===== src/rtl/disk_fmt_pkg.sv =====
// Disk format constants and the sector_write state encoding.
// The read channel imports the same field sizes.
package disk_fmt_pkg;

   localparam int DATA_BYTES   = 408;
   localparam int ADDR_GAP_MAX = 207;
   localparam int ADDR_MAX     = 31;
   localparam int DATA_GAP_MAX = 207;
   localparam int ADDR_W       = 9;

   typedef enum logic [1:0] {
      ST_IDLE  = 2'd0,
      ST_HUNT  = 2'd1,
      ST_SHIFT = 2'd2,
      ST_DONE  = 2'd3
   } sw_state_t;

endpackage


===== src/rtl/bit_deserializer.sv =====
// MSB-first serial-to-byte shifter with a 3-bit cell counter.
// o_byte_valid is combinational: high on the cell that supplies the 8th bit.
module bit_deserializer (
   input  logic       i_clk,
   input  logic       i_rst_n,
   input  logic       i_clear,
   input  logic       i_shift_en,
   input  logic       i_bit_in,
   output logic       o_byte_valid,
   output logic [7:0] o_byte
);

   logic [6:0] r_shreg;
   logic [2:0] r_bit_cnt;

   always_ff @(posedge i_clk) begin
      if (!i_rst_n || i_clear) begin
         r_shreg   <= '0;
         r_bit_cnt <= '0;
      end else if (i_shift_en) begin
         r_shreg   <= {r_shreg[5:0], i_bit_in};
         r_bit_cnt <= r_bit_cnt + 3'd1;
      end
   end

   // Only seven history bits are kept; the eighth comes straight from the line.
   assign o_byte_valid = i_shift_en && (r_bit_cnt == 3'd7);
   assign o_byte       = {r_shreg, i_bit_in};

endmodule


===== src/rtl/sector_write.sv =====
// Write channel: finds the sync bit, deserialises bytes and writes them to the sector buffer.
// Optional sync timeout in HUNT is enabled by SECTOR_WRITE_SYNC_TIMEOUT_EN.
module sector_write
   import disk_fmt_pkg::*;
#(
   parameter int DATA_BYTES = disk_fmt_pkg::DATA_BYTES,
   parameter int ADDR_W     = disk_fmt_pkg::ADDR_W
`ifdef SECTOR_WRITE_SYNC_TIMEOUT_EN
   ,
   parameter int SYNC_TIMEOUT = 255
`endif
) (
   input  logic              i_clk,
   input  logic              i_rst_n,
   input  logic              i_sector_strobe,
   input  logic              i_data_area,
   input  logic              i_wr_gate,
   input  logic              i_wr_bit,
   output logic [7:0]        o_byte_out,
   output logic [ADDR_W-1:0] o_addr_out,
   output logic              o_byte_we,
   output logic              o_sector_done,
   output logic              o_overrun,
   output logic              o_sync_err
);

   sw_state_t         r_state;
   logic [ADDR_W-1:0] r_byte_cnt;
   logic [7:0]        r_byte_out;
   logic [ADDR_W-1:0] r_addr_out;
   logic              r_byte_we;
   logic              r_sector_done;
   logic              r_overrun;
   logic              r_sync_err;

   logic              w_shift_en;
   logic              w_clear;
   logic              w_byte_valid;
   logic [7:0]        w_byte;

   // A strobe or gate drop on the 8th cell suppresses that byte entirely.
   assign w_shift_en = (r_state == ST_SHIFT) && i_wr_gate && !i_sector_strobe;
   assign w_clear    = (r_state != ST_SHIFT) || i_sector_strobe;

   bit_deserializer u_deser (
      .i_clk        (i_clk),
      .i_rst_n      (i_rst_n),
      .i_clear      (w_clear),
      .i_shift_en   (w_shift_en),
      .i_bit_in     (i_wr_bit),
      .o_byte_valid (w_byte_valid),
      .o_byte       (w_byte)
   );

`ifdef SECTOR_WRITE_SYNC_TIMEOUT_EN
   localparam int HUNT_W = $clog2(SYNC_TIMEOUT + 1);
   logic [HUNT_W-1:0] r_hunt_cnt;
`endif

   always_ff @(posedge i_clk) begin
      if (!i_rst_n) begin
         r_state       <= ST_IDLE;
         r_byte_cnt    <= '0;
         r_byte_out    <= '0;
         r_addr_out    <= '0;
         r_byte_we     <= 1'b0;
         r_sector_done <= 1'b0;
         r_overrun     <= 1'b0;
         r_sync_err    <= 1'b0;
`ifdef SECTOR_WRITE_SYNC_TIMEOUT_EN
         r_hunt_cnt    <= '0;
`endif
      end else begin
         r_byte_we     <= 1'b0;
         r_sector_done <= 1'b0;
         if (i_sector_strobe) begin
            r_state    <= ST_IDLE;
            r_overrun  <= 1'b0;
            r_sync_err <= 1'b0;
         end else begin
            case (r_state)
               ST_IDLE: begin
                  if (i_wr_gate && i_data_area) begin
                     r_state <= ST_HUNT;
`ifdef SECTOR_WRITE_SYNC_TIMEOUT_EN
                     r_hunt_cnt <= '0;
`endif
                  end
               end
               ST_HUNT: begin
                  if (!i_wr_gate) begin
                     r_state <= ST_IDLE;
                  end else if (i_wr_bit) begin
                     r_state    <= ST_SHIFT;
                     r_byte_cnt <= '0;
                  end
`ifdef SECTOR_WRITE_SYNC_TIMEOUT_EN
                  else if (r_hunt_cnt == HUNT_W'(SYNC_TIMEOUT - 1)) begin
                     r_sync_err <= 1'b1;
                     r_state    <= ST_DONE;
                  end else begin
                     r_hunt_cnt <= r_hunt_cnt + 1'b1;
                  end
`endif
               end
               ST_SHIFT: begin
                  if (!i_wr_gate) begin
                     r_state <= ST_IDLE;
                  end else if (w_byte_valid) begin
                     r_byte_out <= w_byte;
                     r_addr_out <= r_byte_cnt;
                     r_byte_we  <= 1'b1;
                     if (r_byte_cnt == ADDR_W'(DATA_BYTES - 1)) begin
                        r_sector_done <= 1'b1;
                        r_state       <= ST_DONE;
                     end else begin
                        r_byte_cnt <= r_byte_cnt + 1'b1;
                     end
                  end
               end
               ST_DONE: begin
                  if (i_wr_gate && i_wr_bit) r_overrun <= 1'b1;
                  if (!i_wr_gate) r_state <= ST_IDLE;
               end
               default: r_state <= ST_IDLE;
            endcase
         end
      end
   end

   assign o_byte_out    = r_byte_out;
   assign o_addr_out    = r_addr_out;
   assign o_byte_we     = r_byte_we;
   assign o_sector_done = r_sector_done;
   assign o_overrun     = r_overrun;
   assign o_sync_err    = r_sync_err;

endmodule


===== config.mk =====
export PLATFORM = ihp-sg13g2
export DESIGN_NAME = sector_write
export DESIGN_NICKNAME = d
export VERILOG_FILES = /design/src/rtl/disk_fmt_pkg.sv /design/src/rtl/bit_deserializer.sv /design/src/rtl/sector_write.sv
export SDC_FILE = /design/constraint.sdc
export NUM_CORES = 1
export LEC_CHECK = 0
export BUFFER_PORTS_ARGS = -buffer_cell sg13g2_buf_4
export CAP_MARGIN = 20
export CORE_MARGIN = 35
export CORE_UTILIZATION = 62
export CTS_BUF_LIST = sg13g2_buf_2 sg13g2_buf_4 sg13g2_buf_8
export DETAILED_ROUTE_END_ITERATION = 8
export HOLD_SLACK_MARGIN = 0.03
export PLACE_DENSITY = 0.88
export SYNTH_ARGS = -nofsm -noshare
export SYNTH_HDL_FRONTEND = slang
export SYNTH_SLANG_ARGS = --single-unit

===== constraint.sdc =====
create_clock -name i_clk -period 2.75 [get_ports i_clk]
set_input_delay 0.1375 -clock i_clk [delete_from_list [all_inputs] [get_ports i_clk]]
set_output_delay 0.1375 -clock i_clk [all_outputs]
set_load 0.1 [all_outputs]

==> impl_metrics.tcl, run 1 <==
set metrics [dict create \
    status "complete, no violations" \
    numClockSinks 41 \
    wl_metal3_um 2410 \
    antenna_found_initial 0 \
    worstPathRequired_ns 2.85 \
    avgSynthCellArea_um2 17.52 \
    initial_utilization_pct 68.29 \
    clk_pin_slew_worst_paths_ns 0.05 \
    final_antenna_net_count 0 \
    drv_fanout 0 \
    area_delta_synth_final_pct 23.93 \
    slew_viol_final 0 \
    die_w_um 144.4 \
    hpwl_um 4648 \
    routedWlPerCell_um 21.05 \
    cp_top_family "simple AND/OR/NAND/NOR gates" \
    synth_top_area_share_pct 58.48 \
    gp_congestion 0.4944 \
    metal4WireLength_um 223 \
    antenna_cells 0 \
    cp_common_cell "buf_1" \
    ys_ff_latch 41 \
    regToRegSetupSlack_ns 1.21 \
    yosysMostFrequentCell "dfrbpq_1" \
    fin_crit_ns 1.538 \
    hold_viol_final 0 \
    clockPowerShare_pct 24.3 \
    drcViolationCount 0 \
    synth_top_cells_by_area "dfrbpq_1 58%, a21oi_1 7.4%, nand2_1 7.2%" \
    whs_endpoint "r_byte_cnt[0]" \
    path_max_fanout 8 \
    p_int_uw 937.9 \
    rr_worst_depth 8 \
    yosys.area.top_type "dfrbpq_1" \
    crit_path_start_kind "flip-flop" \
    synth_cell_type_count 28 \
    worstSkewPairLatency_ns 0.22 \
    place.port_buffers 25 \
    firstDrtPassIters 4 \
    wirelength_um 5895 \
    tightest_slew_ns 0.1927 \
    nets 281 \
    slew_headroom_pct 92.31 \
    ir_drop_mv 1.748 \
    seqPwrFrac_pct 73.6 \
    coreArea_um2 5030 \
    slowest_stage "dfrbpq_1" \
    yosysWarnings 1 \
    worstHoldStart "i_rst_n" \
    worstPathBufferInverterCount 3 \
    max_freq_mhz 650.0 \
    worst_setup_path_end_kind "flip-flop" \
    grt_start_max_net_pins 9 \
    synth_area_um2 3435 \
    cts_hold_buf 0 \
    ctsResizeCount 0 \
    powerDensity_nw_per_um2 257.1 \
    grt_pass1_vias 1443 \
    first_iter_violations 95 \
    synth.yosys.seq_area_share_pct 58.48 \
    avgViaCountPerCell 5.257 \
    setup_viol 0 \
    worstSetupPathType "reg -> reg" \
    die_h_um 144.4 \
    grt_setup_unrepaired "no" \
    fin_crit_sh_pct 55.94 \
    synth_common_cells "41 x dfrbpq_1, 34 x nand2_1, 28 x a21oi_1" \
    hold_path.class "in -> reg" \
    p_sw_uw 156.3 \
    clock-root-buffer "buf_4" \
    holdPathStages 2 \
    cts_tree "done" \
    final_util_pct 84.63 \
    r2r-start "r_state[0]" \
    ios 27 \
    rows 18 \
    grt.total_usage_pct 3.825 \
    synth_cells 196 \
    switching_share_pct 14.29 \
    grt_pass1_wl_um 9187 \
    skew_ns 0.002769 \
    cts_setup_buffers 0 \
    taps 0 \
    dieArea_um2 20860 \
    arrival_ns 1.64 \
    wl_metal2_um 3249 \
    cts_buffers 9 \
    timing.rr.end "r_byte_cnt[4]" \
    worstPathCellList "nand3b_1 > nor3_2 > buf_1 > buf_1 > buf_1 > nand3_1 > xor2_1 > nor2_1" \
    setup-tns-final_ns 0 \
    layout-drive-gt1-share_pct 12.86 \
    combPwrFrac_pct 2.1 \
    leakage_nw 69.41 \
    slowest_delay_ns 0.25 \
    max_cap_violations 0 \
    ys.flop_type "dfrbpq_1" \
    via_count 1472 \
    grt_overflow 0 \
    cts.path.max_buffers 2 \
    cts_max_level 3 \
]
==> state kept, by name, summed over array words and instances (netlist names) <==
| register | flops |
|---|---|
| o_overrun | 1 |
| u_deser.r_bit_cnt | 3 |
| o_sector_done | 1 |
| u_deser.r_shreg | 7 |
| o_byte_out | 8 |
| r_byte_cnt | 9 |
| o_addr_out | 9 |
| o_byte_we | 1 |
| r_state | 2 |
==> cell families (layout without fill, tap and decap cells) <==
group	Yosys count	in the layout	synth area share [%]
AOI/OAI and AO/OA	33	33	8.980
xor gates and xnor gates	11	11	4.649
buffers and inverters	12	56	3.064
DFF	41	41	58.48
other	2	42	0.4226
and+or+nand+nor	97	97	24.41
==> through the flow <==
step	cells	cell area [um2]	total power [mW]	setup WS, ns	hold WS (ns)
2_1_floorplan	236	3725	0.8296	1.633	0.2240
3_3_place_gp	264	4088	0.8370	1.314	0.2855
3_5_place_dp	264	4088	0.8372	1.226	0.2796
4_1_cts	280	4257	1.096	1.209	0.06378
5_1_grt	280	4257	1.119	1.086	0.05378
6_report	280	4257	1.094	1.212	0.06682
==> cell usage in the layout (no fill, tap or decap), drive strengths merged, types with 2 or more instances in the layout <==
cell type,Yosys,final
buf,10,47
xnor2,4,4
nor3,2,2
nor2b,3,3
nor4,2,2
nand2b,17,17
nand3,5,5
nand2,34,34
inv,2,9
and3,3,3
tiehi,1,41
o21ai,3,3
a21oi,28,28
xor2,7,7
nor2,19,19
and2,3,3
nand3b,2,2
and4,3,3
dfrbpq,41,41
nand4,3,3
==> routing by layer <==
metal | global-route usage [%] | part of all wire (%) | vias to the layer above
Metal1 | - | - | 803
Metal2 | 10.13 | 55 | 621
Metal3 | 5.641 | 41 | 46
Metal4 | 0 | 3.8 | 2
Metal5 | 0 | 0.19 | -
==> final cells by class <==
cell class	count	area [um2]
fill	203	772.9
inverter	2	10.89
tie	42	304.8
sequential	41	2009
multi-input combinational	141	1306
clock buffer	9	130.6
timing repair buffer	38	457.2
clock inverter	7	38.10
==> power groups by stage <==
stage | Sequential, mW | Clock [mW] | Combinational, mW
after floorplan | 0.815 | 0 | 0.0141
after global placement | 0.816 | 0 | 0.0214
after detailed placement | 0.816 | 0 | 0.0216
after CTS | 0.805 | 0.269 | 0.0217
after global routing | 0.804 | 0.289 | 0.0259
final | 0.805 | 0.266 | 0.0229
==> how the worst max path moves through the flow <==
stage,startpoint,end,slack (ns),cells past startpoint
after floorplan,r_state[1],r_byte_cnt[1],1.63,7
after global placement,r_state[0],o_addr_out[6],1.31,8
after detailed placement,r_state[0],o_addr_out[6],1.23,8
after CTS,r_state[0],o_addr_out[6],1.21,8
after global routing,r_state[0],o_addr_out[7],1.09,8
final,r_state[0],r_byte_cnt[4],1.21,8
(Power assumes the default switching activity.)
==> run 2: changes to the inputs <==
ABC_AREA = 1   (was default)
CORE_UTILIZATION = 53   (was 62)
PLACE_DENSITY = 0.79   (was 0.88)
clock period = 1.3 ns   (was 2.75 ns; I/O delays follow)
==> impl_metrics.tcl, run 2 <==
set metrics [dict create \
    layout-drive-gt1-share_pct 17.92 \
    slew_viol_final 0 \
    worstSetupPathType "reg -> reg" \
    cts.path.max_buffers 2 \
    crit_start "r_state[0]" \
    via_count 1566 \
    taps 0 \
    yosys.area_share.simple_pct 17.65 \
    nets 308 \
    die_h_um 151.7 \
    drv_fanout 0 \
    grt.total_usage_pct 3.615 \
    dieArea_um2 23010 \
    post_dp_cell_area_um2 4166 \
    grt_setup_unrepaired "no" \
    synth_top_cells_by_area "dfrbpq_1 57%, a21oi_1 9.7%, o21ai_1 6.7%" \
    path_max_fanout 7 \
    synthXorXnorAreaFrac_pct 0 \
    synth_mux_area_share_pct 0 \
    cts_buffers 9 \
    worstPathCellList "inv_4 > nor2_1 > o21ai_1 > nand2_2 > inv_1 > a21oi_1 > nand2_1 > a21oi_1" \
    grt_pass1_vias 1607 \
    cts_tree "done" \
    clock-root-buffer "buf_4" \
    drcViolationCount 0 \
    ys_ff_latch 41 \
    crit_path_start_kind "flip-flop" \
    synth_compound_area_share_pct 16.42 \
    clk_pin_slew_worst_paths_ns 0.05 \
    slowest_stage "dfrbpq_1" \
    synth_cells 216 \
    power_mw 2.362 \
    arrival_ns 1.28 \
    fill_cells 310 \
    coreArea_um2 6169 \
    synth_area_um2 3536 \
    numClockSinks 41 \
    synth_top_area_share_pct 56.80 \
    final_antenna_net_count 0 \
    hold_viol_final 0 \
    worst_setup_path_end_kind "flip-flop" \
    setup-tns-final_ns 0 \
    fin_crit_sh_pct 91.49 \
    leakage_nw 130.7 \
    cp_common_cell "a21oi_1" \
    rows 20 \
    synth.yosys.seq_area_share_pct 56.80 \
    worstPathBufferInverterCount 2 \
    wirelength_um 5958 \
    yosysWarnings 1 \
    dp_cells 286 \
    ios 27 \
    design_area_um2 4384 \
    skew_ns 0.008073 \
    powerDensity_nw_per_um2 538.7 \
    yosysMostFrequentCell "dfrbpq_1" \
    fin_ws_ns 0.1107 \
    fin_crit_ns 1.189 \
    synth_cell_type_count 26 \
    cts_max_level 3 \
    slew_headroom_pct 88.47 \
    ir_drop_mv 3.852 \
    initial_utilization_pct 57.32 \
    max_freq_mhz 840.8 \
    layout_common_cells "41 x dfrbpq_1, 41 x tiehi, 38 x a21oi_1, 34 x buf_4, 32 x inv_1" \
    status "complete, no violations" \
    avgSynthCellArea_um2 16.37 \
    area_delta_synth_final_pct 23.96 \
    worstPathRequired_ns 1.40 \
    worstHoldStart "i_wr_bit" \
    gp_congestion 0.4968 \
    avgViaCountPerCell 5.101 \
    worstSkewPairLatency_ns 0.23 \
    antenna_cells 0 \
    routedWlPerCell_um 19.41 \
    synth_comb_area_leader "simple AND/OR/NAND/NOR gates" \
    grt_pass1_wl_um 9496 \
    die_w_um 151.7 \
    place_ws_ns 0.1070 \
    antenna_found_initial 0 \
    slowest_delay_ns 0.25 \
    firstDrtPassIters 4 \
    cp_top_family "compound AO/OA/AOI/OAI gates" \
    tightest_slew_ns 0.2890 \
    hpwl_um 4808 \
    yosys.area.top_type "dfrbpq_1" \
    max_cap_violations 0 \
    place.port_buffers 25 \
    synth_common_cells "41 x dfrbpq_1, 38 x a21oi_1, 26 x o21ai_1" \
    first_iter_violations 86 \
    grt_start_max_net_pins 9 \
    setup_viol 0 \
    hold_path.class "in -> reg" \
    grt_overflow 0 \
    r2r-start "r_state[0]" \
    ys.flop_type "dfrbpq_1" \
    fin_cells 307 \
]
[run 2: cell count changes in the layout (fill, tap and decap cells not counted), moves of 3 or more]
cell,change
inv_1,+23
nand2_2,+5
xor2_1,-7
nand2b_1,-17
a21oi_1,+10
nand2b_2,+3
and4_1,-3
nor3_1,+3
xnor2_1,-4
o21ai_1,+23
nand2_1,-9
[run 2: logic make-up (layout without fill, tap and decap cells)]
logic type | after synthesis | after routing
DFF | 41 | 41
AOI/OAI and AO/OA | 64 | 64
and+or+nand+nor | 71 | 71
other | 2 | 42
buffers and inverters | 38 | 89
[run 2: final cells by class]
| type | instances | area [um2] | share of cell area (%) |
|---|---|---|---|
| Timing Repair Buffer | 43 | 506.2 | 11.55 |
| Sequential cell | 41 | 2009 | 45.82 |
| Tie cell | 42 | 304.8 | 6.954 |
| Multi-Input combinational cell | 135 | 1205 | 27.48 |
| Clock buffer | 9 | 130.6 | 2.980 |
| Inverter | 30 | 190.5 | 4.346 |
| Clock inverter | 7 | 38.10 | 0.8692 |
[run 2: timing repair]
action	4_1_cts	5_1_grt
endpoints found under the setup margin	0	10
setup buffers	0	4
hold buffers	1	0
resized for setup	0	2
endpoints found under the hold margin	1	0
[run 2: power by group]
part	total [mW]	switching (mW)	internal (mW)
Clock	0.561	0.291	0.270
Sequential	1.71	0.00403	1.71
Combinational	0.0902	0.0623	0.0279
[run 2: path summary, 6_finish.rpt]
check        slack (ns)       endpoint  depth (start not counted)
max                0.11  r_byte_cnt[4]                          8
min reg2reg        0.30  o_byte_out[3]                          2
min                0.04      o_overrun                          3
max reg2reg        0.11  r_byte_cnt[4]                          8
[run 2: routing by layer]
| metal | wire length, um | vias up | part of all wire [%] | global-route usage [%] |
|---|---|---|---|---|
| Metal5 | 0 | - | 0 | 0 |
| Metal4 | 49 | 0 | 0.82 | 0 |
| Metal3 | 2856 | 13 | 48 | 6.387 |
| Metal1 | - | 863 | - | - |
| Metal2 | 3052 | 690 | 51 | 8.249 |
[run 2: worst min-delay path, stage by stage]
cell	delay, ns
buf_4	0.06
nand4_1	0.05
a21oi_1	0.06
[run 2: metrics by stage]
stage               util [%]  hold WS, ns
finish                 71.06      0.04219
global route           71.06      0.03902
CTS                    70.53      0.03276
detailed placement     67.53       0.2454
global placement       67.53       0.2441
floorplan                  -       0.1777
==> run 3: changes to the inputs <==
CORE_ASPECT_RATIO = 0.9   (was default)
==> impl_metrics.tcl, run 3 (synthesis results as in run 2) <==
set metrics [dict create \
    worstSetupPathType "reg -> reg" \
    setup-tns-final_ns 0 \
    nets 305 \
    cts_max_level 3 \
    ios 27 \
    r2r-start "r_byte_cnt[1]" \
    cts_tree "done" \
    drv_fanout 0 \
    grt_pass1_vias 1562 \
    layout_common_cells "41 x tiehi, 40 x dfrbpq_1, 37 x a21oi_1, 35 x buf_4, 32 x inv_1" \
    grt_overflow 0 \
    powerDensity_nw_per_um2 538.1 \
    grt_pass1_wl_um 9741 \
    final_util_pct 71.07 \
    timing.rr.end "r_byte_cnt[8]" \
    holdPathStages 3 \
    cp_common_cell "nand2_1" \
    die_w_um 156.1 \
    setup_viol 0 \
    regToRegSetupSlack_ns 0.12 \
    wirelength_um 6183 \
    final_common_cell "tiehi" \
    grt.total_usage_pct 3.804 \
    final_antenna_net_count 0 \
    area_delta_synth_final_pct 24.01 \
    slowest_stage "dfrbpq_1" \
    first_iter_violations 105 \
    worstHoldStart "i_wr_gate" \
    layout-drive-gt1-share_pct 19.08 \
    tightest_slew_ns 0.2020 \
    clock-root-buffer "buf_4" \
    coreArea_um2 6171 \
    die_h_um 147.5 \
    place.port_buffers 25 \
    fin_cells 304 \
    leakage_nw 136.7 \
    worstPathBufferInverterCount 0 \
    antenna_found_initial 0 \
    avgViaCountPerCell 5.141 \
    gp_congestion 0.5033 \
    dieArea_um2 23020 \
    worstPathCellList "nand2_2 > nor3_2 > nand2_1 > nor2b_2 > nand2_1 > nor2_1 > nand2_1 > nand2_1 > nand2_1 > nor2b_1" \
    slew_viol_final 0 \
    worstPathRequired_ns 1.39 \
    status "complete, no violations" \
    rows 19 \
    drcViolationCount 0 \
    whs_ns 0.04824 \
    numClockSinks 41 \
    taps 0 \
    skew_ns 0.003233 \
    crit_path_start_kind "flip-flop" \
    routedWlPerCell_um 20.34 \
    ir_drop_mv 7.454 \
    cts.path.max_buffers 2 \
    worstSkewPairLatency_ns 0.23 \
    clk_pin_slew_worst_paths_ns 0.04 \
    via_count 1563 \
    worst_setup_path_end_kind "flip-flop" \
    slowest_delay_ns 0.22 \
    grt_start_max_net_pins 9 \
    max_cap_violations 0 \
    rr_worst_depth 10 \
    whs_endpoint "o_overrun" \
    path_max_fanout 4 \
    arrival_ns 1.27 \
    dp_cells 285 \
    antenna_cells 0 \
    max_freq_mhz 846.8 \
    slew_headroom_pct 91.94 \
    firstDrtPassIters 4 \
    hpwl_um 4896 \
    initial_utilization_pct 57.31 \
    cp_top_family "simple AND/OR/NAND/NOR gates" \
    cts_buffers 9 \
    fin_crit_ns 1.181 \
    hold_viol_final 0 \
    hold_path.class "in -> reg" \
    fin_crit_sh_pct 90.84 \
    grt_setup_unrepaired "no" \
]
## run 3: cell count changes in the layout (fill, tap and decap cells not counted)
cell | previous run | this run
a21oi_2 | 0 | 1
a21oi_1 | 38 | 37
dfrbpq_2 | 0 | 1
buf_1 | 15 | 10
dlygate4sd3_1 | 1 | 2
buf_4 | 34 | 35
dfrbpq_1 | 41 | 40
## run 3: what timing repair did
action                                  4_1_cts  5_1_grt
hold endpoints to repair                      4        0
endpoints found under the setup margin        0       14
setup buffers                                 0        1
hold buffers                                  2        0
gates resized for setup                       0        4
## run 3: through the flow
| step | total power [mW] | instance area, um2 | setup WS [ns] |
|---|---|---|---|
| finish | 2.360 | 4385 | 0.1191 |
| global route | 2.429 | 4385 | 0.01029 |
| CTS | 2.376 | 4367 | 0.03480 |
| detailed placement | 1.815 | 4166 | 0.06461 |
| global placement | 1.814 | 4166 | 0.1495 |
| floorplan | 1.797 | 3827 | 0.2768 |
## run 3: how the worst max path moves through the flow
| stage | from | endpoint | slack [ns] | cells past startpoint |
|---|---|---|---|---|
| finish | r_byte_cnt[1] | r_byte_cnt[8] | 0.12 | 10 |
| CTS | r_state[1] | o_byte_out[7] | 0.03 | 8 |
| floorplan | r_state[1] | r_byte_cnt[8] | 0.28 | 9 |
| global route | r_byte_cnt[1] | r_byte_cnt[8] | 0.01 | 10 |
| detailed placement | r_state[1] | o_byte_out[7] | 0.06 | 8 |
| global placement | r_state[1] | o_byte_out[7] | 0.15 | 8 |
## run 3: layout make-up
cell class	count	area [um2]
Clock buffer	9	130.6
Clock inverter	7	38.10
Fill cell	284	1785
Inverter	30	190.5
Multi-Input combinational cell	135	1210
Sequential cell	41	2010
Tie cell	42	304.8
Timing Repair Buffer	40	500.8
## run 3: report_power, final
part | internal, mW | total [mW] | switching, mW
sequential | 1.71 | 1.71 | 0.00413
clock | 0.270 | 0.557 | 0.287
combinational | 0.0287 | 0.0919 | 0.0632
total | 2.01 | 2.36 | 0.354
## run 3: tightest hold or removal path: stages
cell	delay (ns)
buf_4	0.07
nand4_1	0.05
a21oi_1	0.06
## run 3: metal layers
layer   track usage (%)  wire, um
Metal5                0        31
Metal4                0        78
Metal3            6.718      2889
Metal2            8.669      3184
